==> config.mk <==
export PLATFORM = ihp-sg13g2
export DESIGN_NAME = shift_feeder
export DESIGN_NICKNAME = d
export VERILOG_FILES = /design/src/rtl/shift_feeder.sv
export SDC_FILE = /design/constraint.sdc
export NUM_CORES = 1
export LEC_CHECK = 0
export ABC_AREA = 1
export BUFFER_PORTS_ARGS = -buffer_cell sg13g2_buf_1
export CORE_AREA = 25 25 88 91
export CTS_CLUSTER_SIZE = 4
export DETAILED_ROUTE_END_ITERATION = 8
export DIE_AREA = 0 0 113 116
export SKIP_LAST_GASP = 1
export SYNTH_ARGS = -nofsm -noshare
export SYNTH_HDL_FRONTEND = slang
export SYNTH_SLANG_ARGS = --single-unit
==> constraint.sdc <==
create_clock -name CLK -period 1 [get_ports CLK]
set_input_delay 0 -clock CLK [delete_from_list [all_inputs] [get_ports CLK]]
set_output_delay 0 -clock CLK [all_outputs]
set_load 0.02 [all_outputs]
==> src/rtl/shift_feeder.sv <==
// Serializes parallel words into single-bit frames for a 4-stage shift register,
// with one holding entry so consecutive frames stream out with no idle gap.
//
// state | meaning
// IDLE  | no frame active; serial outputs low, Mode keeps last direction
// SHIFT | active entry driving bit bit_cnt of its frame
module shift_feeder #(
    parameter int WIDTH = 4
) (
    input  logic             CLK,
    input  logic             CLR,
    input  logic             in_valid,
    input  logic             in_dir,
    input  logic [WIDTH-1:0] in_data,
    output logic             in_ready,
    output logic             Mode,
    output logic             ShiftRight,
    output logic             ShiftLeft,
    output logic             busy,
    output logic             frame_done
);

    typedef enum logic {IDLE, SHIFT} state_t;

    state_t           state, state_nxt;
    logic [WIDTH-1:0] hold_data;
    logic             hold_dir;
    logic             hold_valid;
    logic [WIDTH-1:0] act_data, act_data_nxt;
    logic             act_dir, act_dir_nxt;
    logic [1:0]       bit_cnt, bit_cnt_nxt;

    logic accept, load, last_bit;
    logic mode_nxt, sr_nxt, sl_nxt, busy_nxt, done_nxt;

    assign in_ready = !hold_valid;
    assign accept   = in_valid && !hold_valid;
    assign last_bit = (state == SHIFT) && (bit_cnt == 2'd3);
    assign load     = hold_valid && ((state == IDLE) || last_bit);

    always_ff @(posedge CLK or negedge CLR) begin
        if (!CLR) begin
            hold_data  <= '0;
            hold_dir   <= 1'b0;
            hold_valid <= 1'b0;
        end else if (accept) begin
            hold_data  <= in_data;
            hold_dir   <= in_dir;
            hold_valid <= 1'b1;
        end else if (load) begin
            hold_valid <= 1'b0;
        end
    end

    always_ff @(posedge CLK or negedge CLR) begin
        if (!CLR) begin
            state      <= IDLE;
            act_data   <= '0;
            act_dir    <= 1'b0;
            bit_cnt    <= 2'd0;
            Mode       <= 1'b0;
            ShiftRight <= 1'b0;
            ShiftLeft  <= 1'b0;
            busy       <= 1'b0;
            frame_done <= 1'b0;
        end else begin
            state      <= state_nxt;
            act_data   <= act_data_nxt;
            act_dir    <= act_dir_nxt;
            bit_cnt    <= bit_cnt_nxt;
            Mode       <= mode_nxt;
            ShiftRight <= sr_nxt;
            ShiftLeft  <= sl_nxt;
            busy       <= busy_nxt;
            frame_done <= done_nxt;
        end
    end

    // Outputs are registered from the next-state values so the bit driven in a
    // cycle always matches the active entry's counter for that cycle.
    always_comb begin
        state_nxt    = state;
        act_data_nxt = act_data;
        act_dir_nxt  = act_dir;
        bit_cnt_nxt  = bit_cnt;

        if (load) begin
            state_nxt    = SHIFT;
            act_data_nxt = hold_data;
            act_dir_nxt  = hold_dir;
            bit_cnt_nxt  = 2'd0;
        end else if (last_bit) begin
            state_nxt   = IDLE;
            bit_cnt_nxt = 2'd0;
        end else if (state == SHIFT) begin
            bit_cnt_nxt = bit_cnt + 2'd1;
        end

        busy_nxt = (state_nxt == SHIFT);
        mode_nxt = busy_nxt ? act_dir_nxt : Mode;
        sr_nxt   = busy_nxt && act_dir_nxt && act_data_nxt[2'd3 - bit_cnt_nxt];
        sl_nxt   = busy_nxt && !act_dir_nxt && act_data_nxt[bit_cnt_nxt];
        done_nxt = busy_nxt && (bit_cnt_nxt == 2'd3);
    end

endmodule

==> ihp-sg13g2_excerpts/config.mk <==
# From ihp-sg13g2/config.mk (excerpt)
# A value set with ?= is a default, which the design's own settings replace.
export DONT_USE_CELLS += \
sg13g2_lgcp_1 \
sg13g2_sighold \
sg13g2_slgcp_1 \
sg13g2_dfrbp_2
export IO_PLACER_V ?= Metal2
export IO_PLACER_H ?= Metal3
export CORE_MARGIN ?= 17.5
export PLACE_DENSITY ?= 0.65
export MIN_ROUTING_LAYER    ?= Metal2
export MAX_ROUTING_LAYER    ?= Metal5
==> ihp-sg13g2_excerpts/tech.lef <==
# From ihp-sg13g2/lef/sg13g2_tech.lef (excerpt)
LAYER Metal2
  TYPE ROUTING ;
  DIRECTION VERTICAL ;
  PITCH 0.48 ;
  WIDTH 0.20 ;
END Metal2
LAYER Metal3
  TYPE ROUTING ;
  DIRECTION HORIZONTAL ;
  PITCH 0.42 ;
  WIDTH 0.20 ;
END Metal3
LAYER Metal4
  TYPE ROUTING ;
  DIRECTION VERTICAL ;
  PITCH 0.48 ;
  WIDTH 0.20 ;
END Metal4
LAYER Metal5
  TYPE ROUTING ;
  DIRECTION HORIZONTAL ;
  PITCH 0.42 ;
  WIDTH 0.20 ;
END Metal5
# From ihp-sg13g2/lef/sg13g2_stdcell.lef (excerpt)
SITE CoreSite
  CLASS CORE ;
  SIZE 0.48 BY 3.78 ;
END CoreSite
==> ihp-sg13g2_excerpts/setRC.tcl <==
# From ihp-sg13g2/setRC.tcl (excerpt)
# Resistance in kohm and capacitance in pF, per um of wire. Final timing uses extracted values instead.
set_layer_rc -layer Metal2 -resistance 2.53519E-03 -capacitance 1.69121E-04
set_layer_rc -layer Metal3 -resistance 1.54329E-03 -capacitance 1.82832E-04
set_layer_rc -layer Metal4 -resistance 6.31424E-04 -capacitance 1.66454E-04
set_layer_rc -layer Metal5 -resistance 6.84051E-04 -capacitance 8.57431E-05
set_wire_rc -signal -resistance 2.07259E-03 -capacitance 1.73072E-04
set_wire_rc -clock -resistance 2.48603E-03 -capacitance 1.44812E-04
==> ihp-sg13g2_excerpts/cells.lib <==
/* Excerpt of the cell library that the flow read, with its values unchanged. Cells: for some kinds
   of gate, the type with the most total area after synthesis (run 1). It also covers part of the
   worst setup path after synthesis (run 1). Some of that path's arcs have their delay table, with
   only the index points near the path's slews and loads. Of an arc's conditions, only those that
   set its delay on the path are kept. Everything else is left out. */
/* ihp-sg13g2/lib/sg13g2_stdcell_typ_1p20V_25C.lib */
library (sg13g2_stdcell_typ_1p20V_25C) {
  delay_model : table_lookup;
  capacitive_load_unit (1,pf);
  leakage_power_unit : "1pW";
  time_unit : "1ns";
  voltage_unit : "1V";
  nom_temperature : 25;
  nom_voltage : 1.2;
  operating_conditions (sg13g2_stdcell_typ_1p20V_25C) {
    process : 1;
    temperature : 25;
    voltage : 1.2;
  }
  lu_table_template (TIMING_DELAY_7x7ds1) {
    variable_1 : input_net_transition;
    variable_2 : total_output_net_capacitance;
  }
  cell (sg13g2_a21oi_1) {
    area : 9.072;
    pin (Y) {
      direction : "output";
      function : "!((A1*A2)+B1)";
      timing () {
        related_pin : "B1";
        timing_sense : negative_unate;
        timing_type : combinational;
        when : "(A1 * !A2)";
        cell_rise (TIMING_DELAY_7x7ds1) {
          index_1 ("0.0966, 0.174, 0.3294");
          index_2 ("0.001, 0.0234, 0.039");
          values ( \
            "0.0714742, 0.213119, 0.303945", \
            "0.0880628, 0.246723, 0.338496", \
            "0.110441, 0.306734, 0.407092" \
          );
        }
      }
    }
    pin (A1) {
      direction : "input";
      capacitance : 0.00301392;
      rise_capacitance : 0.00298592;
      fall_capacitance : 0.00304192;
    }
    pin (A2) {
      direction : "input";
      capacitance : 0.00304949;
      rise_capacitance : 0.00309582;
      fall_capacitance : 0.00300316;
    }
    pin (B1) {
      direction : "input";
      capacitance : 0.00287829;
      rise_capacitance : 0.0029488;
      fall_capacitance : 0.00280779;
    }
  }
  cell (sg13g2_dfrbpq_1) {
    area : 48.9888;
    cell_leakage_power : 510.516;
    pin (Q) {
      direction : "output";
      function : "IQ";
      timing () {
        related_pin : "CLK";
        timing_sense : non_unate;
        timing_type : rising_edge;
        cell_rise (TIMING_DELAY_7x7ds1) {
          index_1 ("0.0186, 0.0966");
          index_2 ("0.001, 0.0234, 0.039");
          values ( \
            "0.156312, 0.221556, 0.264872", \
            "0.193883, 0.259702, 0.303134" \
          );
        }
      }
    }
    pin (CLK) {
      direction : "input";
      capacitance : 0.00276968;
      rise_capacitance : 0.00296935;
      fall_capacitance : 0.00253673;
    }
    pin (D) {
      direction : "input";
      capacitance : 0.00141962;
      rise_capacitance : 0.00140953;
      fall_capacitance : 0.00142972;
    }
    pin (RESET_B) {
      direction : "input";
      capacitance : 0.00508666;
      rise_capacitance : 0.00509659;
      fall_capacitance : 0.00507838;
    }
    ff (IQ,IQN) {
      clear : "RESET_B'";
      clocked_on : "CLK";
      next_state : "D";
    }
  }
  cell (sg13g2_mux2_1) {
    area : 18.144;
    cell_leakage_power : 246.339;
    pin (X) {
      direction : "output";
      function : "(!S*A0)+(S*A1)";
    }
    pin (A0) {
      direction : "input";
      capacitance : 0.00278055;
      rise_capacitance : 0.00282301;
      fall_capacitance : 0.00273808;
    }
    pin (A1) {
      direction : "input";
      capacitance : 0.00288461;
      rise_capacitance : 0.0029269;
      fall_capacitance : 0.00284232;
    }
    pin (S) {
      direction : "input";
      capacitance : 0.00505031;
      rise_capacitance : 0.00509659;
      fall_capacitance : 0.00500403;
    }
  }
  cell (sg13g2_nand2_1) {
    area : 7.2576;
    cell_leakage_power : 81.2456;
    pin (Y) {
      direction : "output";
      function : "!(A*B)";
    }
    pin (A) {
      direction : "input";
      capacitance : 0.00288593;
      rise_capacitance : 0.00292764;
      fall_capacitance : 0.00284422;
    }
    pin (B) {
      direction : "input";
      capacitance : 0.00297812;
      rise_capacitance : 0.00309603;
      fall_capacitance : 0.0028602;
    }
  }
  cell (sg13g2_nand2_2) {
    area : 10.8864;
    pin (Y) {
      direction : "output";
      function : "!(A*B)";
      timing () {
        related_pin : "B";
        timing_sense : negative_unate;
        timing_type : combinational;
        cell_fall (TIMING_DELAY_7x7ds1) {
          index_1 ("0.0966, 0.174");
          index_2 ("0.001, 0.0468");
          values ( \
            "0.0573555, 0.170153", \
            "0.0707263, 0.201703" \
          );
        }
      }
    }
    pin (A) {
      direction : "input";
      capacitance : 0.00559162;
      rise_capacitance : 0.00568422;
      fall_capacitance : 0.00549903;
    }
    pin (B) {
      direction : "input";
      capacitance : 0.00571313;
      rise_capacitance : 0.00595231;
      fall_capacitance : 0.00547395;
    }
  }
  cell (sg13g2_nand3_1) {
    area : 9.072;
    pin (Y) {
      direction : "output";
      function : "!(A*B*C)";
      timing () {
        related_pin : "A";
        timing_sense : negative_unate;
        timing_type : combinational;
        cell_fall (TIMING_DELAY_7x7ds1) {
          index_1 ("0.0186, 0.0966");
          index_2 ("0.001, 0.0234");
          values ( \
            "0.0439296, 0.180243", \
            "0.0694206, 0.217081" \
          );
        }
      }
    }
    pin (A) {
      direction : "input";
      capacitance : 0.00287977;
      rise_capacitance : 0.00291574;
      fall_capacitance : 0.0028438;
    }
    pin (B) {
      direction : "input";
      capacitance : 0.00300949;
      rise_capacitance : 0.00311491;
      fall_capacitance : 0.00290407;
    }
    pin (C) {
      direction : "input";
      capacitance : 0.00297917;
      rise_capacitance : 0.00310025;
      fall_capacitance : 0.00285809;
    }
  }
  cell (sg13g2_nor2b_1) {
    area : 9.072;
    pin (Y) {
      direction : "output";
      function : "!(A+!B_N)";
      timing () {
        related_pin : "B_N";
        timing_sense : positive_unate;
        timing_type : combinational;
        cell_fall (TIMING_DELAY_7x7ds1) {
          index_1 ("0.0186, 0.0966");
          index_2 ("0.001, 0.0234");
          values ( \
            "0.0589287, 0.112919", \
            "0.0923238, 0.147495" \
          );
        }
      }
    }
    pin (A) {
      direction : "input";
      capacitance : 0.00292348;
      rise_capacitance : 0.00299738;
      fall_capacitance : 0.00284958;
    }
    pin (B_N) {
      direction : "input";
      capacitance : 0.00226593;
      rise_capacitance : 0.00229613;
      fall_capacitance : 0.00223574;
    }
  }
}
== The excerpt's cells in the synthesized netlist (run 1) ==
Cells by type
  dfrbpq_1: number 18, total area 881.8 um2
  nand2_1: number 26, total area 188.7 um2
  mux2_1: number 4, total area 72.6 um2
  nand3_1: number 6, total area 54.4 um2
  nand2_2: number 3, total area 32.7 um2
  a21oi_1: number 3, total area 27.2 um2
  nor2b_1: number 2, total area 18.1 um2
  types not in the excerpt (7): number 19, total area 141.5 um2
  total: number 81, total area 1417.0 um2

== Slew, load and delay along the worst setup path after synthesis (run 1) ==
Ideal clock, no wire load.
Start of the path
  path type: register to register
  launch clock arrival: 0.0000 ns
Arc by arc
  dfrbpq_1: pins CLK->Q, edge in and out rise->rise, input slew 0.0000 ns, load capacitance 0.0318 pF, cell delay 0.2358 ns
  nand2_2: pins B->Y, edge in and out rise->fall, input slew 0.1368 ns, load capacitance 0.0200 pF, cell delay 0.1150 ns
  nand2_2: pins A->Y, edge in and out fall->rise, input slew 0.0816 ns, load capacitance 0.0240 pF, cell delay 0.0784 ns
  nand3_1: pins A->Y, edge in and out rise->fall, input slew 0.0694 ns, load capacitance 0.0114 pF, cell delay 0.1272 ns
  a21oi_1: pins B1->Y, edge in and out fall->rise, input slew 0.1218 ns, load capacitance 0.0029 pF, cell delay 0.0896 ns
  nand2_1: pins A->Y, edge in and out rise->fall, input slew 0.0685 ns, load capacitance 0.0022 pF, cell delay 0.0506 ns
  nor2b_1: pins B_N->Y, edge in and out fall->fall, input slew 0.0352 ns, load capacitance 0.0014 pF, cell delay 0.0671 ns
End of the path
  arrival time: 0.7636 ns
  data required time: 0.8824 ns
  setup slack: 0.1188 ns

==> results.md, run 1 <==
- 1st-pass router iterations: 4
- Filler Cells Inserted: 250
- Synth-to-Final Area Change: 24.07%
- Detailed Place HPWL: ~1700 microns
- Initial core utilization: 35.34%
- Most frequent cells in the layout: 25 x buf_1, 24 x nand2_1, 15 x dfrbpq_1, 11 x inv_1
- Vias in the first global route: about 590
- Syn Std Cell Area: 1417 sq um
- Max-fanout violation count: 0
- Final nets: ~130
- Worst R2R End: ShiftLeft
- Syn Inst Count: 81
- GRT Total Usage: between 2 and 3%
- Tightest Pin Transition: 0.2042 ns
- Initial antenna violation count: 0
- Setup tns final: 0 ns
- IR drop worst, VDD: 10.81 mV
- WL/cell: 20.02 microns
- Worst setup SP type: register
- Commonest non-fill, non-tap cell in the layout: buf_1
- Antenna Nets Post-Route: 0
- Die height: 116 microns
- CP max stage cell: dfrbpq_2
- Crit. End Element: register
- Yosys reg bits: 18
- Clock Skew: 0.009686 ns
- P_leak: roughly 150 nW
- Arr. time, crit path: between 1 and 1.5 ns
- Final Max Tran Viols: 0
- Hold Path Class: in -> async
- Bufs on Longest Clock Path: 2
- Distinct cells, synth: 14
- RSZ-0062 raised after global routing: yes
- Sequential Power Share: 55.0%
- Cell Rows: 17
- Gpl congestion: 0.4675
- Final WL: 2382 microns
- Vias: 637
- Tmin final: around 0.96 ns
- CP bufs+invs: 1
- PwrDens: 1612 nW/um^2
- CP dominant cell by count: nand2_2
- CP max FO: 8
- Finished Layout Cells: 119
- Syn_nets: 89
- Reg2Reg Depth: 9
- Die width: 113 microns
- H-tree depth: 2
- Final setup violation count: 0
- Core Box Area: approximately 4000 sq um
- Worst reg-to-reg setup slack: roughly 0.038 ns
- CP Launch Point: bit_cnt[1]
- Logic pwr share: 35.7%
- Sw frac: 29.75%
- Num ports: 14
- Placed cells: 97
- Worst path cell trace: nand2_2 -> nand2_2 -> nand2_2 -> nand2_1 -> o21ai_1 -> buf_1 -> nor2_1 -> nand2_1 -> nor2b_1
- First-pass GRT wire length: 3715 microns
- Final Util: a little over two fifths
- Cell family with most CP delay: simple AND/OR/NAND/NOR gates
- Overflow after GRT: 0
- Maximum clock rate: 1039 MHz
- Clock transition at path regs: 0.06 ns
- Ratio of cells with drive above 1 in the final layout: 12.61%
- Pint: 1.992 mW
- Drt drc: 0
- Tapcells: 0
- Hold_ws: 0.07180 ns
- Hold Violations, Final: 0
- Max Cap Viol: 0
- Die area: 13110 sq um
- Avg Synthesized Cell Area: 17.49 sq um
- Max_slew headroom: 91.85%
- CTS Buf Count: 5
- Status: finished, final reports clean
- Clock power frac: 9.3%
- Clock Root Buffer: buf_2
- Sw Pwr: between 800 and 900 uW
- R2R Path Start: bit_cnt[1]
- CP max stage delay: approximately 0.21 ns
- IO buf count: 13
- CTS tree: done
- YS warnings: 1
- Crit Path Category: reg -> reg
- Seq/Total Area, Yosys: 62.23%
- Sink Count: 18
- Post-DR vias/cell: 5.353
- Diode count: 0
- Largest net degree at the start of global routing: 9
- Critical Path RT: 1.07 ns
- Iter 0 DRT Violations: between 40 and 50
- Clock latency on the worst-skew pair: 0.19 ns
- Final Cycle Share: 96.25%
==> cell families after synthesis <==
logic type      after synthesis  synth area share [%]
mux                           4                 5.122
simple gates                 43                 24.07
flops                        18                 62.23
buf+inv                       9                 3.457
compound gates                7                 5.122
==> how the worst max path moves through the flow <==
stage               cells past startpoint    endpoint
detailed placement                      7  ShiftRight
finish                                  9   ShiftLeft
global route                            9   ShiftLeft
CTS                                     7  ShiftRight
floorplan                               6   ShiftLeft
global placement                        7  ShiftRight
==> metrics by stage <==
| stage | power, mW | cell area [sq um] | worst slack (ns) |
|---|---|---|---|
| after floorplan | 2.187 | 1417 | 0.1188 |
| after CTS | 2.689 | 1655 | 0.01416 |
| after global routing | 3.026 | 1758 | -0.04715 |
| final | 2.835 | 1758 | 0.03754 |
| after global placement | 2.414 | 1533 | 0.03122 |
| after detailed placement | 2.421 | 1533 | 0.03834 |
==> final cells by class <==
type	instances	area [sq um]	share of cell area (%)
clock buffer	5	45.36	2.580
clock inverter	2	10.89	0.6192
inverter	9	48.99	2.786
multi-input combinational	54	493.5	28.07
sequential	18	887.2	50.46
timing repair buffer	31	272.2	15.48
==> sequential cells by signal, indices dropped and copies added (netlist names) <==
name,flops
act_data,4
hold_data,4
bit_cnt,2
Mode,1
ShiftLeft,1
ShiftRight,1
act_dir,1
frame_done,1
hold_dir,1
hold_valid,1
state,1
==> Yosys cell counts, drive strengths merged <==
cell    instances  area share [%]
dfrbpq         18              62
inv             9             3.5
a21oi           4             2.9
a21o            1            0.90
nand3           6             3.8
nand2          29              16
mux2            4             5.1
and2            1            0.64
nor2b           2             1.3
nor2            4             2.0
nor3            1            0.64
o21ai           2             1.3
==> repair_timing <==
action	4_1_cts	5_1_grt
endpoints found under the hold margin	4	1
setup buffers	0	10
hold buffers	4	1
setup endpoints to repair	0	3
gates resized for setup	0	5
==> per-layer routing <==
layer   part of all wire [%]  track usage, %  wire length [microns]  vias up
Metal5                     0               0                      0        -
Metal4                   2.9               0                     69        0
Metal3                    39           4.171                    925       18
Metal2                    58           6.962                   1387      272
Metal1                     -               -                      -      347
==> power by group through the flow <==
stage	Clock (mW)	Sequential, mW	Combinational [mW]
final	0.263	1.56	1.01
after global routing	0.303	1.59	1.14
after CTS	0.269	1.55	0.868
after detailed placement	0	1.57	0.854
after global placement	0	1.56	0.849
after floorplan	0	1.58	0.607
Power figures use the tool's default switching activity.
==> run 2, diff against run 1 <==
- ABC_AREA: 1 -> default
==> results.md, run 2 <==
- Syn Inst Count: 83 (+2.5%)
- Status: finished, final reports clean
- Hold Path Class: in -> async
- Clock Root Buffer: buf_2
- Maximum clock rate: 1094 MHz (+5.3%)
- Ratio of cells with drive above 1 in the final layout: 11.21% (-1.4 points)
- Max Cap Viol: 0 (unchanged)
- Distinct cells, synth: 26 (+12)
- WL/cell: 22.44 microns (+12%)
- Yosys reg bits: 18 (unchanged)
- Synth top cells by count: 18 x dfrbpq_1, 8 x mux2_1, 7 x o21ai_1, 6 x a22oi_1, 6 x nand2_1
- PwrDens: 1536 nW/um^2 (-4.7%)
- Overflow after GRT: 0 (unchanged)
- First-pass GRT wire length: 4435 microns (+19%)
- Die area: 13110 sq um (unchanged)
- Vias in the first global route: 683 (+16%)
- Tapcells: 0 (unchanged)
- Die width: 113 microns (unchanged)
- 1st-pass router iterations: 4 (unchanged)
- Gpl congestion: 0.4924 (+5.3%)
- Max-fanout violation count: 0 (unchanged)
- GRT Total Usage: 3.155% (+0.44 points)
- Clock latency on the worst-skew pair: 0.19 ns (about the same)
- Diode count: 0 (unchanged)
- Die height: 116 microns (unchanged)
- Final Cycle Share: 91.42% (-4.8 points)
- Filler Cells Inserted: 244 (-2.4%)
- P_leak: 144.7 nW (-2.1%)
- H-tree depth: 2 (unchanged)
- Multi-input gate area: 613.3 sq um (+24%)
- CTS tree: done
- Metal4 GRT Util: 0% (unchanged)
- Primary FF master, synth: dfrbpq_1
- Synth-to-Final Area Change: 15.49%
- Post-route cell area: 1840 sq um (+4.6%)
- Antenna Nets Post-Route: 0 (unchanged)
- Final Max Tran Viols: 0 (unchanged)
- Syn_nets: 91 (+2.2%)
- Drt drc: 0 (unchanged)
- Global routing usage on Metal3: 4.955% (+0.78 points)
- Final WL: 2603 microns (+9.3%)
- CP max FO: 6 (-2)
- Initial core utilization: 39.73% (+4.4 points)
- Area share of the largest cell type after synthesis: 55.36% (-6.9 points)
- Vias: 683 (+7.2%)
- Cell Rows: 17 (unchanged)
- Hold Violations, Final: 0 (unchanged)
- Initial antenna violation count: 0 (unchanged)
- CTS Buf Count: 5 (unchanged)
- Ranking of synthesized cells by area: dfrbpq_1 55%, mux2_1 9.1%, a22oi_1 4.1%
- Register area: 881.8 sq um (-0.61%)
- Critical Path RT: 1.05 ns (-0.02 ns)
- YS warnings: 1 (unchanged)
- Final setup violation count: 0 (unchanged)
- Tightest Pin Transition: 0.2230 ns (+0.01872 ns)
- IO buf count: 13 (unchanged)
- Syn Std Cell Area: 1593 sq um (+12%)
- Setup ws final: 0.08585 ns (+0.04831 ns)
- Pre-CTS setup slack: 0.08248 ns (+0.04413 ns)
- Post-synth top area cell: dfrbpq_1
- Clock transition at path regs: 0.05 ns (about the same)
- Setup tns final: 0 ns (unchanged)
- Arr. time, crit path: 0.96 ns (-0.08 ns)
- Sink Count: 18 (unchanged)
- Largest registers: act_data (4), hold_data (4), bit_cnt (2)
- Post-DR vias/cell: 5.888 (+10%)
- Most frequent cells in the layout: 22 x buf_1, 18 x dfrbpq_1, 8 x mux2_1, 7 x o21ai_1, 7 x buf_2
- IR drop worst, VDD: 16.78 mV (+55%)
- Crit Path Category: reg -> reg
- Tmin final: 0.9142 ns (-0.04831 ns)
- Num ports: 14 (unchanged)
- Worst setup SP type: register
- Commonest non-fill, non-tap cell in the layout: buf_1
- Bufs on Longest Clock Path: 2 (unchanged)
- Iter 0 DRT Violations: 42 (unchanged)
- Clock Skew: 0.008605 ns (-0.001081 ns)
- Detailed Place HPWL: 2055 microns (+20%)
- Crit. End Element: register
- Avg Synthesized Cell Area: 19.19 sq um (+9.7%)
- Max_slew headroom: 91.11% (-0.75 points)
- Largest net degree at the start of global routing: 9 (unchanged)
- Seq/Total Area, Yosys: 55.36% (-6.9 points)
- Metal2 usage: 7.947% (+0.98 points)
- Most numerous cell in the Yosys netlist: dfrbpq_1
- Core Box Area: 4010 sq um (unchanged)
- Placed Area: 1691 sq um (+10%)
- Final nets: 124 (-2.4%)
- RSZ-0062 raised after global routing: no
- Busiest layer in global routing: Metal2
- Hold_ws: 0.03341 ns (-0.03839 ns)
-- run 2: path summary, 6_finish.rpt --
kind                       startpoint            to  slack [ns]  depth (start not counted)
setup / recovery           bit_cnt[1]     ShiftLeft        0.09                          5
hold / removal                    CLR  hold_data[2]        0.03                          1
setup reg to reg           bit_cnt[1]     ShiftLeft        0.09                          5
hold reg to reg                  Mode          Mode        0.31                          2
max in group asynchronous         CLR    ShiftRight        0.67                          2
min in group CLK             in_valid    hold_valid        0.10                          3
-- run 2: stage by stage --
stage / std cells / utilization [%] / power (mW)
final: 116 / 45.88 / 2.827
after global routing: 116 / 45.88 / 3.017
after CTS: 115 / 45.61 / 2.830
after detailed placement: 103 / 42.17 / 2.565
after global placement: 103 / 42.17 / 2.528
after floorplan: 83 / - / 2.351
-- run 2: final cells by class --
cell class,count,area share (%)
flip-flops and latches,18,47.93
inverters,5,1.578
repair buffers,29,14.10
clock inverters,2,0.5917
multi-input cells,57,33.33
clock buffers,5,2.465
-- run 2: what timing repair did --
action | 4_1_cts | 5_1_grt
endpoints found under the hold margin | 5 | 0
gates resized for setup | 0 | 2
setup buffers | 0 | 1
hold buffers | 5 | 0
setup endpoints to repair | 0 | 2
-- run 2: logic make-up after synthesis --
kind of cell    Yosys count  share of synthesized area (%)
simple gates             30                          16.63
compound gates           18                          11.83
flops                    18                          55.36
mux                       8                          9.113
buf+inv                   8                          6.151
xor+xnor                  1                         0.9113
-- run 2: metal layers --
layer | vias up | wire [microns]
Metal4 | 0 | 41
Metal2 | 299 | 1441
Metal5 | - | 0
Metal3 | 16 | 1121
Metal1 | 368 | -
-- run 2: where the power goes --
group	total, mW	switching, mW	internal [mW]
sequential	1.61	0.169	1.44
clock	0.255	0.149	0.105
combinational	0.965	0.483	0.482
-- run 2: critical path, stage by stage, from the launching register on --
cell	delay, ns
dfrbpq_1	0.25
nand2_2	0.10
and2_1	0.13
nor3_1	0.10
a21oi_1	0.06
nor4_1	0.14
==> run 3, diff against run 2 <==
- MAX_ROUTING_LAYER: default -> Metal4
==> results.md, run 3 (synthesis results as in run 2) <==
- Status: finished, final reports clean
- Final Util: 45.88% (unchanged)
- Worst setup SP type: register
- Clock transition at path regs: 0.06 ns (about the same)
- Hold Path Class: in -> async
- Die area: 13110 sq um (unchanged)
- CTS tree: done
- Final WL: 2611 microns (+0.31%)
- Reg2Reg Depth: 4 (-1)
- Tmin final: 0.9125 ns (-0.001649 ns)
- Cell family with most CP delay: flip-flops
- Max-fanout violation count: 0 (unchanged)
- Overflow after GRT: 0 (unchanged)
- Hold Violations, Final: 0 (unchanged)
- Die width: 113 microns (unchanged)
- Ratio of cells with drive above 1 in the final layout: 11.21% (unchanged)
- Diode count: 0 (unchanged)
- Synth-to-Final Area Change: 15.49% (unchanged)
- Critical Path RT: 1.05 ns (about the same)
- Max_slew headroom: 91.08% (about the same)
- Commonest non-fill, non-tap cell in the layout: buf_1
- Sw frac: 28.25% (-0.11 points)
- Critical path depth in cells: 4 (-1)
- Metal2 Wirelength: 1418 microns (-1.6%)
- Sequential Power Share: 57.1% (+0.2 points)
- Sw Pwr: 797.3 uW (-0.53%)
- IO buf count: 13 (unchanged)
- Cell Rows: 17 (unchanged)
- Maximum clock rate: 1096 MHz (+0.18%)
- 1st-pass router iterations: 4 (unchanged)
- Crit Path Category: reg -> reg
- Initial antenna violation count: 0 (unchanged)
- Largest registers: act_data (4), hold_data (4), bit_cnt (2)
- DR WL Metal4: 63 microns (+54%)
- CP max stage delay: 0.30 ns (+0.05 ns)
- CP max stage cell: dfrbpq_1
- Final Cycle Share: 91.25% (-0.16 points)
- Most frequent cells in the layout: 22 x buf_1, 18 x dfrbpq_1, 8 x mux2_1, 7 x o21ai_1, 7 x buf_2
- Final setup violation count: 0 (unchanged)
- Arr. time, crit path: 0.96 ns (about the same)
- Worst path cell trace: nor2b_1 -> a21o_2 -> a22oi_1 -> nor4_1
- Pre-CTS setup slack: 0.08248 ns (unchanged)
- IR drop worst, VDD: 16.73 mV (-0.33%)
- Gpl congestion: 0.6064 (+23%)
- R2R Path Start: state
- Setup ws final: 0.08749 ns (+0.001648 ns)
- CTS Buf Count: 5 (unchanged)
- Sink Count: 18 (unchanged)
- Setup tns final: 0 ns (unchanged)
- Hold_ws: 0.03541 ns (+0.002000 ns)
- CP Launch Point: state
- Final nets: 124 (unchanged)
- Clock Root Buffer: buf_2
- Worst setup endpoint: ShiftLeft
- GRT Total Usage: 4.352% (+1.2 points)
- PwrDens: 1534 nW/um^2 (-0.15%)
- WL/cell: 22.51 microns (+0.31%)
- Logic pwr share: 34.0% (about the same)
- H-tree depth: 2 (unchanged)
- CP max FO: 8 (+2)
- Max Cap Viol: 0 (unchanged)
- Largest net degree at the start of global routing: 9 (unchanged)
- First-pass GRT wire length: 4435 microns (unchanged)
- Detailed Place HPWL: 2055 microns (unchanged)
- Clock Skew: 0.008784 ns (+0.0001786 ns)
- Tightest Pin Transition: 0.2236 ns (+0.0006623 ns)
- Tapcells: 0 (unchanged)
- Drt drc: 0 (unchanged)
- Routed wl Metal3: 1129 microns (+0.71%)
- Vias: 673 (-1.5%)
- RSZ-0062 raised after global routing: no
- Final Max Tran Viols: 0 (unchanged)
- Num ports: 14 (unchanged)
- Initial core utilization: 39.73% (unchanged)
- Crit. End Element: register
- Iter 0 DRT Violations: 45 (+7.1%)
- P_leak: 144.7 nW (unchanged)
- Vias in the first global route: 695 (+1.8%)
- Die height: 116 microns (unchanged)
- Bufs on Longest Clock Path: 2 (unchanged)
- Core Box Area: 4010 sq um (unchanged)
- Pint: 2.025 mW (about the same)
- Post-DR vias/cell: 5.802 (-1.5%)
- Clock power frac: 9.0% (about the same)
- Top sig layer: Metal4
- CP bufs+invs: 0 (unchanged)
- Worst reg-to-reg setup slack: 0.09 ns (about the same)
- Worst R2R End: ShiftLeft
- Clock latency on the worst-skew pair: 0.19 ns (about the same)
- Antenna Nets Post-Route: 0 (unchanged)
run 3: cell counts in the layout (fill, tap and decap cells not counted):
No cell type changed its count.
run 3: timing repair:
item                                    4_1_cts  5_1_grt
setup buffers                                 0        1
resized for setup                             0        2
endpoints found under the setup margin        0        2
endpoints found under the hold margin         5        0
hold buffers                                  5        0
run 3: per-stage QoR:
step	total power, mW	cells	area, sq um
floorplan	2.351	83	1593
global route	3.017	116	1840
finish	2.822	116	1840
detailed placement	2.565	103	1691
CTS	2.830	115	1829
global placement	2.528	103	1691
run 3: metal layers:
metal   up-vias  track usage [%]
Metal1      365                -
Metal2      290            7.876
Metal3       18            5.011
Metal4        0                0
Metal5        -                -
run 3: layout make-up:
class | count | area [sq um]
clock inverter | 2 | 10.89
multi-input combinational | 57 | 613.3
inverter | 5 | 29.03
sequential | 18 | 881.8
clock buffer | 5 | 45.36
timing repair buffer | 29 | 259.5
fill | 244 | 2170
run 3: power by group through the flow:
| stage | combinational [mW] | clock (mW) | sequential (mW) |
|---|---|---|---|
| floorplan | 0.736 | 0 | 1.61 |
| global placement | 0.913 | 0 | 1.62 |
| detailed placement | 0.940 | 0 | 1.63 |
| CTS | 0.954 | 0.265 | 1.61 |
| global route | 1.07 | 0.300 | 1.65 |
| finish | 0.959 | 0.253 | 1.61 |
run 3: worst min-delay path by stage:
stage / startpoint / to / slack (ns) / cells past startpoint
detailed placement: in_data[0] / hold_data[0] / 0.17 / 3
global route: CLR / hold_data[2] / 0.02 / 1
global placement: in_data[0] / hold_data[0] / 0.16 / 3
CTS: CLR / hold_data[2] / 0.03 / 1
finish: CLR / hold_data[2] / 0.04 / 1
floorplan: CLR / Mode / 0.1 / 0
